<file path="src/rtl/iob_sseg_scan.sv">
// ---------------------------------------------------------------------------
// iob_sseg_scan
// Four-digit seven-segment scan controller for a common-anode display.
// Each digit gets one slot of REFRESH_DIV cycles. The first GUARD cycles of
// every slot keep all anodes off to suppress ghosting. The remaining cycles
// light the digit that was captured when the guard interval ended.
// A one-cycle frame marker follows the end of every complete 4-digit scan.
//
// Ports:
//   clk        system clock, rising edge
//   rst        asynchronous active-low reset
//   en         scan enable; 0 blanks the display and restarts the scan
//   digits     four hex nibbles, digit i = digits[4i+3:4i], digit 0 rightmost
//   dp         per-digit decimal point request, active-high
//   digit_en   per-digit display mask, active-high
//   AN         anode drives, active-low, AN[i] selects digit i
//   SEG        cathodes {g,f,e,d,c,b,a}, active-low
//   DP         decimal-point cathode, active-low
//   frame_done one-cycle pulse after the digit index wraps 3 -> 0
// ---------------------------------------------------------------------------
module iob_sseg_scan #(
    parameter int REFRESH_DIV = 100000,
    parameter int GUARD       = 4,
    parameter int DIV_W       = 17
) (
    input  logic        clk,
    input  logic        rst,
    input  logic        en,
    input  logic [15:0] digits,
    input  logic [3:0]  dp,
    input  logic [3:0]  digit_en,
    output logic [3:0]  AN,
    output logic [6:0]  SEG,
    output logic        DP,
    output logic        frame_done
);

    typedef enum logic [1:0] {
        S_IDLE  = 2'd0,
        S_GUARD = 2'd1,
        S_ON    = 2'd2
    } state_t;

    localparam logic [DIV_W-1:0] L_GUARD_LAST = DIV_W'(GUARD - 1);
    localparam logic [DIV_W-1:0] L_SLOT_LAST  = DIV_W'(REFRESH_DIV - 1);

    state_t           r_state;
    logic [1:0]       r_idx;
    logic [DIV_W-1:0] r_cnt;
    logic [3:0]       r_nib;      // digit value captured for the current slot
    logic             r_dp_req;
    logic             r_dig_en;

    state_t           w_state_nxt;
    logic [1:0]       w_idx_nxt;
    logic [DIV_W-1:0] w_cnt_nxt;
    logic [3:0]       w_nib_nxt;
    logic             w_dp_req_nxt;
    logic             w_dig_en_nxt;
    logic             w_wrap;

    logic [3:0]       w_an_nxt;
    logic [6:0]       w_seg_nxt;
    logic             w_dp_nxt;
    logic             w_fd_nxt;

    function automatic logic [6:0] f_decode(input logic [3:0] v);
        logic [6:0] s;
        case (v)
            4'h0: s = 7'h40;
            4'h1: s = 7'h79;
            4'h2: s = 7'h24;
            4'h3: s = 7'h30;
            4'h4: s = 7'h19;
            4'h5: s = 7'h12;
            4'h6: s = 7'h02;
            4'h7: s = 7'h78;
            4'h8: s = 7'h00;
            4'h9: s = 7'h10;
            4'hA: s = 7'h08;
            4'hB: s = 7'h03;
            4'hC: s = 7'h46;
            4'hD: s = 7'h21;
            4'hE: s = 7'h06;
            default: s = 7'h0E;
        endcase
        return s;
    endfunction

    // State register. Outputs are registered too, so they are loaded from
    // the values the output logic computes for the next state.
    // NOTE: sequential state uses non-blocking assignments so every register
    // samples the pre-edge values, independent of statement order.
    always_ff @(posedge clk or negedge rst) begin
        if (!rst) begin
            r_state    <= S_IDLE;
            r_idx      <= 2'd0;
            r_cnt      <= '0;
            r_nib      <= 4'h0;
            r_dp_req   <= 1'b0;
            r_dig_en   <= 1'b0;
            AN         <= 4'hF;
            SEG        <= 7'h7F;
            DP         <= 1'b1;
            frame_done <= 1'b0;
        end else begin
            r_state    <= w_state_nxt;
            r_idx      <= w_idx_nxt;
            r_cnt      <= w_cnt_nxt;
            r_nib      <= w_nib_nxt;
            r_dp_req   <= w_dp_req_nxt;
            r_dig_en   <= w_dig_en_nxt;
            AN         <= w_an_nxt;
            SEG        <= w_seg_nxt;
            DP         <= w_dp_nxt;
            frame_done <= w_fd_nxt;
        end
    end

    // Next-state logic. A low en overrides everything and restarts the scan.
    // NOTE: every signal gets a default before the branches so no path
    // leaves it unassigned, which would otherwise infer a latch.
    always_comb begin
        w_state_nxt  = r_state;
        w_idx_nxt    = r_idx;
        w_cnt_nxt    = r_cnt;
        w_nib_nxt    = r_nib;
        w_dp_req_nxt = r_dp_req;
        w_dig_en_nxt = r_dig_en;
        w_wrap       = 1'b0;

        if (!en) begin
            w_state_nxt = S_IDLE;
            w_idx_nxt   = 2'd0;
            w_cnt_nxt   = '0;
        end else begin
            case (r_state)
                S_IDLE: begin
                    w_state_nxt = S_GUARD;
                    w_idx_nxt   = 2'd0;
                    w_cnt_nxt   = '0;
                end
                S_GUARD: begin
                    w_cnt_nxt = r_cnt + DIV_W'(1);
                    // Guard ends: capture the digit so later input changes
                    // cannot disturb the slot that is now being shown.
                    if (r_cnt == L_GUARD_LAST) begin
                        w_state_nxt  = S_ON;
                        w_nib_nxt    = digits[{r_idx, 2'b00} +: 4];
                        w_dp_req_nxt = dp[r_idx];
                        w_dig_en_nxt = digit_en[r_idx];
                    end
                end
                S_ON: begin
                    if (r_cnt == L_SLOT_LAST) begin
                        w_state_nxt = S_GUARD;
                        w_cnt_nxt   = '0;
                        w_idx_nxt   = r_idx + 2'd1;
                        w_wrap      = (r_idx == 2'd3);
                    end else begin
                        w_cnt_nxt = r_cnt + DIV_W'(1);
                    end
                end
                default: begin
                    w_state_nxt = S_IDLE;
                    w_idx_nxt   = 2'd0;
                    w_cnt_nxt   = '0;
                end
            endcase
        end
    end

    // Output logic: blank unless the next state lights a digit. A masked
    // digit still decodes SEG/DP but keeps its anode off, so every slot has
    // the same length and lit digits keep a uniform brightness.
    always_comb begin
        w_an_nxt  = 4'hF;
        w_seg_nxt = 7'h7F;
        w_dp_nxt  = 1'b1;
        w_fd_nxt  = w_wrap;
        if (w_state_nxt == S_ON) begin
            w_seg_nxt = f_decode(w_nib_nxt);
            w_dp_nxt  = ~w_dp_req_nxt;
            if (w_dig_en_nxt) begin
                w_an_nxt = ~(4'b0001 << w_idx_nxt);
            end
        end
    end

endmodule

</file>
<file path="config.mk">
export PLATFORM = asap7
export DESIGN_NAME = iob_sseg_scan
export DESIGN_NICKNAME = d
export VERILOG_FILES = /design/src/rtl/iob_sseg_scan.sv
export SDC_FILE = /design/constraint.sdc
export NUM_CORES = 1
export LEC_CHECK = 0
export BUFFER_PORTS_ARGS = -buffer_cell BUFx3_ASAP7_75t_R
export CAP_MARGIN = 15
export CORE_MARGIN = 2
export CORE_UTILIZATION = 40
export CORNER = BC
export DETAILED_ROUTE_END_ITERATION = 7
export SYNTH_ARGS = -nofsm -noshare
export SYNTH_HDL_FRONTEND = slang
export SYNTH_SLANG_ARGS = --single-unit
</file>
<file path="constraint.sdc">
# times in ps, capacitances in fF
create_clock -name clk -period 280 [get_ports clk]
set_clock_uncertainty 5 [all_clocks]
set_input_delay 14 -clock clk [delete_from_list [all_inputs] [get_ports clk]]
set_output_delay 14 -clock clk [all_outputs]
set_load 2 [all_outputs]
</file>
==> results of run 1 <==
per-stage QoR:
stage               setup slack [ps]  cells
global placement               20.34    396
detailed placement             18.98    396
CTS                            15.32    410
finish                         14.69    410
global route                   7.807    410
floorplan                     -4.938    288
what timing repair did:
| item | in CTS | in global routing |
|---|---|---|
| hold endpoints to repair | 42 | 0 |
| resized for setup | 0 | 0 |
| setup buffers | 0 | 0 |
| hold buffers | 6 | 0 |
routing by layer:
| metal | vias to the layer above | track usage [%] | part of all wire, % |
|---|---|---|---|
| M1 | 996 | - | - |
| M2 | 1444 | 12.71 | 46 |
| M3 | 129 | 8.572 | 44 |
| M4 | 14 | 1.463 | 7.7 |
| M5 | 0 | 1.180 | 2.2 |
| M6 | 0 | 0 | 0 |
| M7 | - | 0 | 0 |
power groups by stage:
stage | clock network, W | logic, W | registers (W)
final | 0.000128 | 0.0000719 | 0.000156
after global routing | 0.000139 | 0.0000755 | 0.000156
after CTS | 0.000131 | 0.0000719 | 0.000156
after detailed placement | 0 | 0.0000696 | 0.000161
after global placement | 0 | 0.0000695 | 0.000161
after floorplan | 0 | 0.0000480 | 0.000161
final cells by class:
| type | instances | area [sq um] | area share, % |
|---|---|---|---|
| clock buffer | 6 | 0.5978 | 1.388 |
| sequential | 40 | 15.16 | 35.21 |
| clock inverter | 2 | 0.1604 | 0.3724 |
| tap | 66 | 1.925 | 4.469 |
| tie | 40 | 1.750 | 4.062 |
| multi-input combinational | 166 | 17.15 | 39.81 |
| timing repair buffer | 56 | 4.811 | 11.17 |
| inverter | 34 | 1.516 | 3.521 |
flip-flops by register name, summed over array words and instances (netlist names):
signal      cells
r_idx           2
r_dig_en        1
SEG             7
r_nib           4
AN              4
DP              1
frame_done      1
r_state         2
r_cnt          17
r_dp_req        1
placed cells by master (no fill, tap or decap), types with 7 or more instances in the layout:
cell | synthesis | final
AND2x2_ASAP7_75t_R | 18 | 18
AND3x1_ASAP7_75t_R | 23 | 23
AND4x1_ASAP7_75t_R | 7 | 7
AO21x1_ASAP7_75t_R | 20 | 20
BUFx2_ASAP7_75t_R | 8 | 11
BUFx3_ASAP7_75t_R | 0 | 50
DFFASRHQNx1_ASAP7_75t_R | 40 | 40
INVx1_ASAP7_75t_R | 32 | 32
NAND2x1_ASAP7_75t_R | 23 | 23
OA211x2_ASAP7_75t_R | 10 | 10
OAI21x1_ASAP7_75t_R | 7 | 7
OR2x2_ASAP7_75t_R | 11 | 11
OR3x1_ASAP7_75t_R | 10 | 10
TIEHIx1_ASAP7_75t_R | 1 | 40
worst reg2reg max path, stage by stage (launching register included):
cell                     delay, ps
DFFASRHQNx1_ASAP7_75t_R         54
OR5x1_ASAP7_75t_R               37
OR5x1_ASAP7_75t_R               37
OR4x1_ASAP7_75t_R               33
OR3x1_ASAP7_75t_R               29
OR2x2_ASAP7_75t_R               21
XOR2x2_ASAP7_75t_R              24
AND2x4_ASAP7_75t_R              13
kinds of logic (layout without fill, tap and decap cells):
logic type	count (synthesis)	after routing	share of synthesized area (%)
and+or+nand+nor	105	105	28.86
buffers and inverters	42	98	6.094
DFF	40	40	44.01
AOI/OAI and AO/OA	56	56	18.58
xor gates and xnor gates	5	5	2.328
other	1	40	0.1270
worst paths after layout:
path	end	cells after the start
max in group asynchronous	frame_done	5
worst max-delay path	r_cnt[16]	7
worst min register to register	r_dp_req	1
worst max register to register	r_cnt[16]	7
worst min-delay path	SEG[0]	4
min in group clk	r_state[0]	4
==> results_tabular.tex, run 1 <==
\begin{tabular}{lr}
\hline
Metric & Value \\
\hline
\multicolumn{2}{l}{\textbf{Setup path}} \\
Setup Crit Path Kind & reg -> reg \\
Crit end category & flip-flop \\
Endpoint arrival time on the critical path & roughly 290 ps \\
Cell Chain, Critical Path & OR5x1 > OR5x1 > OR4x1 > OR3x1 > OR2x2 > XOR2x2 > AND2x4 \\
Launch point of the worst reg-to-reg path & r\_cnt[3] \\
Number of buffers and inverters on the critical path & 0 \\
Setup crit start & r\_cnt[3] \\
Worst stage delay on the critical path & roughly 54 ps \\
Largest fanout of any net on the critical path & 4 \\
Top delay family on crit path & simple AND/OR/NAND/NOR gates \\
Critical Path Slowest Stage Cell & DFFASRHQNx1\_ASAP7\_75t\_R \\
Critical Path RT & roughly 300 ps \\
Most frequent cell on the critical path & OR5x1\_ASAP7\_75t\_R \\
Critical path startpoint category & flip-flop \\
Setup slack on the worst flop-to-flop path & 15 ps \\
\multicolumn{2}{l}{\textbf{Synthesis}} \\
Share of the synthesized area in the top cell type & 44.01\% \\
Synth area leader & DFFASRHQNx1\_ASAP7\_75t\_R \\
Flop and latch count out of synthesis & 40 \\
Most used DFF post-synth & DFFASRHQNx1\_ASAP7\_75t\_R \\
Average size of a mapped cell & $\sim$0.14 sq um \\
Sequential share of the synthesized area & 44.01\% \\
Number of different library cells in the post-synthesis netlist & 30 \\
Syn. warnings & 1 \\
Async SR Flop Fraction & between 90\% and 100\% \\
Post-synthesis cell area & roughly 34 sq um \\
Gate count after technology mapping & 249 \\
Most used standard cell by instance count after synthesis & DFFASRHQNx1\_ASAP7\_75t\_R \\
Ranking of synthesized cells by area & DFFASRHQNx1\_ASAP7\_75t\_R 44\%, AND3x1\_ASAP7\_75t\_R 5.8\%, NAND2x1\_ASAP7\_75t\_R 5.8\% \\
Most frequent cells after synthesis & 40 x DFFASRHQNx1\_ASAP7\_75t\_R, 32 x INVx1\_ASAP7\_75t\_R, 23 x AND3x1\_ASAP7\_75t\_R, 23 x NAND2x1\_ASAP7\_75t\_R, 20 x AO21x1\_ASAP7\_75t\_R \\
\multicolumn{2}{l}{\textbf{Power}} \\
Register share of total power & between 40\% and 50\% \\
Switching Fraction & between 30\% and 40\% \\
Part of the total power dissipated in combinational logic & between 20\% and 30\% \\
Leakage power of the design & about 25 nW \\
Switching pwr & 0.0001169 W \\
Share of power burned in the clock network & 36.0\% \\
P\_int & roughly 0.00024 W \\
Maximum resistive drop on vdd & 2.675 mV \\
Overall power consumption & around 0.00036 W \\
Areal power density over the cells & 8259 nW/um\^{}2 \\
\multicolumn{2}{l}{\textbf{Detailed routing}} \\
Via-per-instance ratio & 6.300 \\
Detailed-router iteration count before antenna repair & 4 \\
Routed len/inst & between 1.5 and 2 microns \\
Detailed Route Iter0 Violations & 56 \\
DR vias & 2583 \\
DRT Wirelength & 714 microns \\
DRC violations left & 0 \\
M3 routed wirelength & 313 microns \\
WL M4 & around 55 microns \\
M2 wire length & 329 microns \\
Post-route antenna net violation count & 0 \\
\multicolumn{2}{l}{\textbf{Layout}} \\
Fraction of final layout cells sized beyond drive strength 1 & between 30\% and 40\% \\
Post-Route Utilization & 52.66\% \\
Post-Layout Inst Area & 43.07 sq um \\
Fill cell count & between 400 and 500 \\
Antenna fix cells & 0 \\
Area growth from synthesis to layout & 25.01\% \\
Number of nets at the end of the flow & 370 \\
\multicolumn{2}{l}{\textbf{Floorplanning}} \\
Die outline area & about 180 sq um \\
Number of top-level pins & 40 \\
Core area & roughly 80 sq um \\
Row cnt & 33 \\
Starting density of the core & a little over two fifths \\
Floorplan die width & about 13 microns \\
Height of the die & $\sim$13 microns \\
\multicolumn{2}{l}{\textbf{Status}} \\
Run status & finished, final reports clean \\
\multicolumn{2}{l}{\textbf{Timing}} \\
Final Hold Vio Count & 0 \\
Slew HR & between 70\% and 80\% \\
Final Cycle Share & between 90\% and 100\% \\
Setup repair after global routing missed its margin & no \\
Final total negative setup slack & 0 ps \\
Maximum achievable frequency & roughly 3800 MHz \\
Max Slew Vio Count & 0 \\
Minimum clock period after layout & 265.3 ps \\
Setup violations, final & 0 \\
Hold slack & between 3 and 4 ps \\
Least-Margin Pin Slew & between 90 and 100 ps \\
\multicolumn{2}{l}{\textbf{Global routing}} \\
Total routing resource utilization after global routing & 4.881\% \\
Grt ovf & 0 \\
Largest net degree at the start of global routing & 29 \\
First-pass GRT wire length & 1.143 mm \\
Via count of the first global-routing pass & roughly 2300 \\
\multicolumn{2}{l}{\textbf{Place}} \\
Count of buffers inserted at the top-level ports & 39 \\
Placed standard-cell area & approximately 42 sq um \\
Global placement routability congestion & $\sim$0.57 \\
DP HPWL & approximately 530 microns \\
\multicolumn{2}{l}{\textbf{Clock network}} \\
Root cell of the clock tree & BUFx2\_ASAP7\_75t\_R \\
CTS H-tree lvls & 2 \\
Total CTS buffers & 5 \\
CTS clock-pin slew for the worst setup and hold paths & 29 ps \\
Clock Path Buffers & 2 \\
Total clock sinks & 40 \\
Clock tree from TritonCTS & built \\
Skew-Pair Late Insertion Delay & $\sim$40 ps \\
\multicolumn{2}{l}{\textbf{Flow run}} \\
Max-cap violation count & 0 \\
\multicolumn{2}{l}{\textbf{Hold path}} \\
Path category of the worst min-delay check & in -> async \\
\hline
\end{tabular}
(Power assumes the default switching activity.)
==> run 2: changes to the inputs <==
==> constraint.sdc (replaced) <==
# times in ps, capacitances in fF
create_clock -name clk -period 314 [get_ports clk]
set_clock_uncertainty 5 [all_clocks]
set_input_delay 15.7 -clock clk [delete_from_list [all_inputs] [get_ports clk]]
set_output_delay 15.7 -clock clk [all_outputs]
set_load 2 [all_outputs]
==> results_tabular.tex, run 2 (synthesized netlist as in run 1, its figures left out) <==
\begin{tabular}{lr}
\hline
Metric & Value \\
\hline
\multicolumn{2}{l}{\textbf{Layout}} \\
Fill cell count & 466 \\
Post-Route Utilization & 52.00\% \\
Area growth from synthesis to layout & 23.44\% \\
Number of nets at the end of the flow & $\sim$360 \\
Largest reg by FF count & r\_cnt \\
Registers with the most flip-flops & r\_cnt (17), SEG (7) \\
Final cell count without fillers & between 400 and 500 \\
Area taken by flip-flops and latches & 15.16 sq um \\
Most frequent cells in the layout & 44 x BUFx3\_ASAP7\_75t\_R, 40 x DFFASRHQNx1\_ASAP7\_75t\_R, 40 x TIEHIx1\_ASAP7\_75t\_R \\
Fraction of final layout cells sized beyond drive strength 1 & between 30\% and 40\% \\
Multi-input combinational cell area & about 17 sq um \\
Antenna fix cells & 0 \\
Number of flip-flops in the largest register & 17 \\
Most frequent standard cell in the layout excluding fill and tap cells & BUFx3\_ASAP7\_75t\_R \\
\multicolumn{2}{l}{\textbf{Power}} \\
P\_int & around 0.00021 W \\
Share of power burned in the clock network & 35.8\% \\
Part of the total power dissipated in combinational logic & 20.1\% \\
Switching pwr & between 0.0001 and 0.00015 W \\
Areal power density over the cells & between 7000 and 8000 nW/um\^{}2 \\
Overall power consumption & $\sim$0.00032 W \\
Maximum resistive drop on vdd & 2.230 mV \\
Register share of total power & 44.1\% \\
Leakage power of the design & between 20 and 25 nW \\
Switching Fraction & between 30\% and 40\% \\
\multicolumn{2}{l}{\textbf{Detailed routing}} \\
Post-route antenna net violation count & 0 \\
DR vias & about 2500 \\
Detailed-router iteration count before antenna repair & 3 \\
DRC violations left & 0 \\
Detailed Route Iter0 Violations & between 60 and 70 \\
Via-per-instance ratio & 6.136 \\
DRT Wirelength & between 600 and 700 microns \\
Routed len/inst & $\sim$1.7 microns \\
\multicolumn{2}{l}{\textbf{Place}} \\
Count of buffers inserted at the top-level ports & 39 \\
Global placement routability congestion & about 0.55 \\
Number of cells after detailed placement & 390 \\
Pre-CTS setup slack & about 33 ps \\
DP HPWL & 522.2 microns \\
\multicolumn{2}{l}{\textbf{Setup path}} \\
Endpoint arrival time on the critical path & about 310 ps \\
Worst stage delay on the critical path & roughly 60 ps \\
Largest fanout of any net on the critical path & 5 \\
Critical path startpoint category & flip-flop \\
Crit end category & flip-flop \\
Cell Chain, Critical Path & OR5x1 > OR5x1 > OR4x1 > OR3x1 > OR2x2 > XOR2x2 > AND2x4 \\
Critical Path RT & around 340 ps \\
Critical Path Slowest Stage Cell & DFFASRHQNx1\_ASAP7\_75t\_R \\
Worst r2r path cells & 7 \\
Crit path capture & r\_cnt[16] \\
Most frequent cell on the critical path & OR5x1\_ASAP7\_75t\_R \\
Setup crit start & r\_cnt[1] \\
Setup Crit Path Kind & reg -> reg \\
Worst flop-to-flop path endpoint & r\_cnt[16] \\
Launch point of the worst reg-to-reg path & r\_cnt[1] \\
Setup slack on the worst flop-to-flop path & about 25 ps \\
\multicolumn{2}{l}{\textbf{Clock network}} \\
CTS H-tree lvls & 2 \\
Clock Path Buffers & 2 \\
Clock tree from TritonCTS & built \\
CTS clock-pin slew for the worst setup and hold paths & 29 ps \\
Total clock sinks & 40 \\
Total CTS buffers & 5 \\
Root cell of the clock tree & BUFx2\_ASAP7\_75t\_R \\
Number of buffers inserted to repair setup after CTS & 0 \\
Skew-Pair Late Insertion Delay & between 30 and 40 ps \\
\multicolumn{2}{l}{\textbf{Floorplanning}} \\
Core area & 81.79 sq um \\
Number of top-level pins & 40 \\
Starting density of the core & between 40\% and 50\% \\
Floorplan die width & around 13 microns \\
Height of the die & about 13 microns \\
Die outline area & 176.4 sq um \\
Row cnt & 33 \\
\multicolumn{2}{l}{\textbf{Timing}} \\
Post-route worst setup slack & approximately 25 ps \\
Maximum achievable frequency & around 3500 MHz \\
Final Hold Vio Count & 0 \\
Minimum clock period after layout & slightly below 300 ps \\
Max Slew Vio Count & 0 \\
Final total negative setup slack & 0 ps \\
Least-Margin Pin Slew & 95.93 ps \\
Slew HR & 70.02\% \\
Setup violations, final & 0 \\
Setup repair after global routing missed its margin & no \\
Final Cycle Share & 91.91\% \\
\multicolumn{2}{l}{\textbf{Global routing}} \\
Grt ovf & 0 \\
First-pass GRT wire length & 1.111 mm \\
Via count of the first global-routing pass & $\sim$2200 \\
Largest net degree at the start of global routing & 29 \\
Total routing resource utilization after global routing & between 4 and 5\% \\
\multicolumn{2}{l}{\textbf{Flow run}} \\
Max-cap violation count & 0 \\
\multicolumn{2}{l}{\textbf{Status}} \\
Run status & finished, final reports clean \\
\multicolumn{2}{l}{\textbf{Hold path}} \\
Path category of the worst min-delay check & in -> async \\
\hline
\end{tabular}
run 2: cell count changes in the layout (fill, tap and decap cells not counted):
cell | before | now
BUFx2_ASAP7_75t_R | 11 | 12
INVx4_ASAP7_75t_R | 1 | 0
BUFx3_ASAP7_75t_R | 50 | 44
run 2: metal layers:
metal	GRT usage, %	wire length, microns	up-vias	share of wire (%)
M1	-	-	984	-
M2	12.38	306	1364	44
M3	8.336	310	117	45
M4	1.374	57	14	8.3
M5	1.066	14	0	2.0
M6	0	0	0	0
M7	0	0	-	0
run 2: cell type report:
class                   instances  share of cell area [%]
inverters                      34                   3.565
clock inverters                 1                  0.1714
clock buffers                   7                   1.577
repair buffers                 50                   10.08
multi-input cells             166                   40.32
flip-flops and latches         40                   35.65
tie cells                      40                   4.114
well taps                      66                   4.525
run 2: worst max-delay path, delay by kind of cell (launching register included):
kind | cells | cell delay [ps]
and+or+nand+nor | 6 | 185
DFF | 1 | 60
xor gates and xnor gates | 1 | 25
run 2: how the worst min path moves through the flow:
stage / startpoint / to / slack [ps] / cells after the start
2_1_floorplan: rst / AN[0] / -15 / 0
3_3_place_gp: en / r_state[0] / 26 / 2
3_5_place_dp: en / r_state[0] / 26 / 2
4_1_cts: rst / AN[3] / 5 / 4
5_1_grt: rst / AN[2] / 5 / 4
6_report: rst / AN[3] / 5 / 4
run 2: power groups by stage:
stage | Combinational (W) | Sequential [W] | Clock, W
2_1_floorplan | 0.0000428 | 0.000144 | 0
3_3_place_gp | 0.0000613 | 0.000143 | 0
3_5_place_dp | 0.0000614 | 0.000143 | 0
4_1_cts | 0.0000634 | 0.000139 | 0.000115
5_1_grt | 0.0000668 | 0.000139 | 0.000121
6_report | 0.0000633 | 0.000139 | 0.000113
run 2: repair_timing:
action                                  CTS  global route
endpoints found under the setup margin    0             0
gates resized for setup                   0             0
hold endpoints to repair                 38             0
hold buffers                              6             0
run 2: metrics by stage:
step | instance area [sq um] | hold slack (ps)
finish | 42.53 | 5.110
global route | 42.53 | 4.935
CTS | 42.53 | 4.500
detailed placement | 41.35 | 25.96
global placement | 41.35 | 25.76
floorplan | 36.16 | -15.09
==> run 3: changes to the inputs <==
--- a/config.mk
+++ b/config.mk
@@ -11,6 +11,7 @@
 export CORE_UTILIZATION = 40
 export CORNER = BC
 export DETAILED_ROUTE_END_ITERATION = 7
+export SETUP_SLACK_MARGIN = 50.0
 export SYNTH_ARGS = -nofsm -noshare
 export SYNTH_HDL_FRONTEND = slang
 export SYNTH_SLANG_ARGS = --single-unit
==> constraint.sdc (replaced) <==
# times in ps, capacitances in fF
create_clock -name clk -period 300 [get_ports clk]
set_clock_uncertainty 5 [all_clocks]
set_input_delay 15 -clock clk [delete_from_list [all_inputs] [get_ports clk]]
set_output_delay 15 -clock clk [all_outputs]
set_load 2 [all_outputs]
==> results_tabular.tex, run 3 (synthesized netlist as in run 1, its figures left out) <==
\begin{tabular}{lr}
\hline
Metric & Value \\
\hline
\multicolumn{2}{l}{\textbf{Status}} \\
Run status & finished, final reports clean \\
\multicolumn{2}{l}{\textbf{Clock network}} \\
CTS clock-pin slew for the worst setup and hold paths & 29 ps \\
CTS H-tree lvls & 2 \\
Clock tree from TritonCTS & built \\
Total clock sinks & 40 \\
Clock Path Buffers & 2 \\
Total CTS buffers & 5 \\
Skew-Pair Late Insertion Delay & about 41 ps \\
Root cell of the clock tree & BUFx2\_ASAP7\_75t\_R \\
\multicolumn{2}{l}{\textbf{Timing}} \\
Setup repair after global routing missed its margin & no \\
Final Cycle Share & between 80\% and 90\% \\
Slew HR & between 60\% and 70\% \\
Final total negative setup slack & 0 ps \\
Maximum achievable frequency & between 4000 and 5000 MHz \\
Setup violations, final & 0 \\
Minimum clock period after layout & 245.8 ps \\
Final Hold Vio Count & 0 \\
Max Slew Vio Count & 0 \\
Least-Margin Pin Slew & between 90 and 100 ps \\
\multicolumn{2}{l}{\textbf{Floorplanning}} \\
Height of the die & 13.28 microns \\
Row cnt & 33 \\
Number of top-level pins & 40 \\
Starting density of the core & approximately 42\% \\
Die outline area & around 180 sq um \\
Core area & 81.79 sq um \\
Floorplan die width & 13.28 microns \\
\multicolumn{2}{l}{\textbf{Power}} \\
Register share of total power & 42.9\% \\
P\_int & between 0.0002 and 0.00025 W \\
Areal power density over the cells & roughly 7500 nW/um\^{}2 \\
Switching pwr & about 0.00011 W \\
Share of power burned in the clock network & a little over a third \\
Maximum resistive drop on vdd & roughly 2.7 mV \\
Leakage power of the design & 27.68 nW \\
Switching Fraction & between 30\% and 40\% \\
Part of the total power dissipated in combinational logic & 22.1\% \\
\multicolumn{2}{l}{\textbf{Layout}} \\
Fill cell count & about 480 \\
Registers with the most flip-flops & r\_cnt (17), SEG (7) \\
Most frequent standard cell in the layout excluding fill and tap cells & BUFx3\_ASAP7\_75t\_R \\
Antenna fix cells & 0 \\
Area growth from synthesis to layout & 30.68\% \\
Number of flip-flops in the largest register & 17 \\
Post-Route Utilization & a little under three fifths \\
Fraction of final layout cells sized beyond drive strength 1 & 39.73\% \\
Post-Layout Inst Area & 45.02 sq um \\
Largest reg by FF count & r\_cnt \\
Most frequent cells in the layout & 68 x BUFx3\_ASAP7\_75t\_R, 40 x DFFASRHQNx1\_ASAP7\_75t\_R, 40 x TIEHIx1\_ASAP7\_75t\_R \\
Number of nets at the end of the flow & 391 \\
\multicolumn{2}{l}{\textbf{Place}} \\
Global placement routability congestion & roughly 0.58 \\
DP HPWL & approximately 530 microns \\
Count of buffers inserted at the top-level ports & 39 \\
Placed standard-cell area & between 40 and 50 sq um \\
\multicolumn{2}{l}{\textbf{Flow run}} \\
Max-cap violation count & 0 \\
\multicolumn{2}{l}{\textbf{Hold path}} \\
Path category of the worst min-delay check & in -> async \\
\multicolumn{2}{l}{\textbf{Detailed routing}} \\
Detailed Route Iter0 Violations & 66 \\
M2 wire length & around 300 microns \\
DR vias & $\sim$2700 \\
DRT Wirelength & about 750 microns \\
Routed len/inst & around 1.7 microns \\
Detailed-router iteration count before antenna repair & 2 \\
Post-route antenna net violation count & 0 \\
DRC violations left & 0 \\
Via-per-instance ratio & 6.239 \\
WL M4 & $\sim$60 microns \\
M3 routed wirelength & $\sim$360 microns \\
\multicolumn{2}{l}{\textbf{Global routing}} \\
Largest net degree at the start of global routing & 29 \\
First-pass GRT wire length & 1.159 mm \\
Via count of the first global-routing pass & $\sim$2400 \\
Grt ovf & 0 \\
Total routing resource utilization after global routing & 4.951\% \\
\multicolumn{2}{l}{\textbf{Setup path}} \\
Crit end category & flip-flop \\
Setup Crit Path Kind & reg -> reg \\
Critical path startpoint category & flip-flop \\
Endpoint arrival time on the critical path & $\sim$270 ps \\
Setup slack on the worst flop-to-flop path & around 54 ps \\
Largest fanout of any net on the critical path & 7 \\
Critical Path RT & $\sim$320 ps \\
\hline
\end{tabular}
[run 3: cell count changes in the layout (fill, tap and decap cells not counted), sizes merged]
cell	before	now
BUF	57	83
AOI21	5	6
[run 3: final cells by class]
cell class	instances	area, sq um	area share (%)
flip-flops and latches	40	15.16	33.68
inverters	34	1.516	3.368
well taps	66	1.925	4.275
clock inverters	1	0.07290	0.1619
repair buffers	76	6.605	14.67
clock buffers	7	0.6707	1.490
tie cells	40	1.750	3.886
multi-input cells	167	17.32	38.47
[run 3: final timing paths]
kind	cells after the start	endpoint	startpoint
max	9	SEG[3]	r_cnt[3]
min	4	SEG[0]	rst
max reg2reg	9	SEG[3]	r_cnt[3]
min reg2reg	1	r_dp_req	r_dp_req
max in group asynchronous	5	r_idx[1]	rst
min in group clk	4	r_state[0]	en
[run 3: routing by layer]
| layer | part of all wire, % | GRT usage (%) |
|---|---|---|
| M2 | 40 | 11.02 |
| M7 | 0 | 0 |
| M5 | 3.1 | 1.611 |
| M3 | 48 | 10.06 |
| M6 | 0 | 0 |
| M4 | 8.1 | 1.374 |
[run 3: worst max-delay path, cell delays in order (launching register included)]
cell	delay, ps
DFFASRHQNx1_ASAP7_75t_R	46
BUFx3_ASAP7_75t_R	16
AND4x1_ASAP7_75t_R	25
AND4x2_ASAP7_75t_R	37
OA211x2_ASAP7_75t_R	22
AO21x2_ASAP7_75t_R	15
BUFx6f_ASAP7_75t_R	14
AND3x1_ASAP7_75t_R	20
OR4x1_ASAP7_75t_R	13
OA21x2_ASAP7_75t_R	16
[run 3: power groups by stage]
stage	clock [W]	combinational, W	sequential [W]
finish	0.000118	0.0000749	0.000145
global route	0.000127	0.0000784	0.000146
CTS	0.000120	0.0000723	0.000145
detailed placement	0	0.0000651	0.000150
global placement	0	0.0000649	0.000150
floorplan	0	0.0000448	0.000150
[run 3: repair_timing]
action,CTS,global route
hold buffers,6,0
endpoints found under the setup margin,7,7
cloned,0,1
pin swaps,6,7
setup buffers,15,8
resized for setup,4,0
hold endpoints to repair,38,0
[run 3: stage by stage]
step	setup WS [ps]	cells	hold slack (ps)	total power, W
3_5_place_dp	26.82	393	25.81	0.0002149
4_1_cts	51.41	422	4.037	0.0003377
2_1_floorplan	15.29	288	-15.79	0.0001950
5_1_grt	50.13	431	4.267	0.0003509
3_3_place_gp	29.32	393	24.99	0.0002148
6_report	54.17	431	4.737	0.0003387
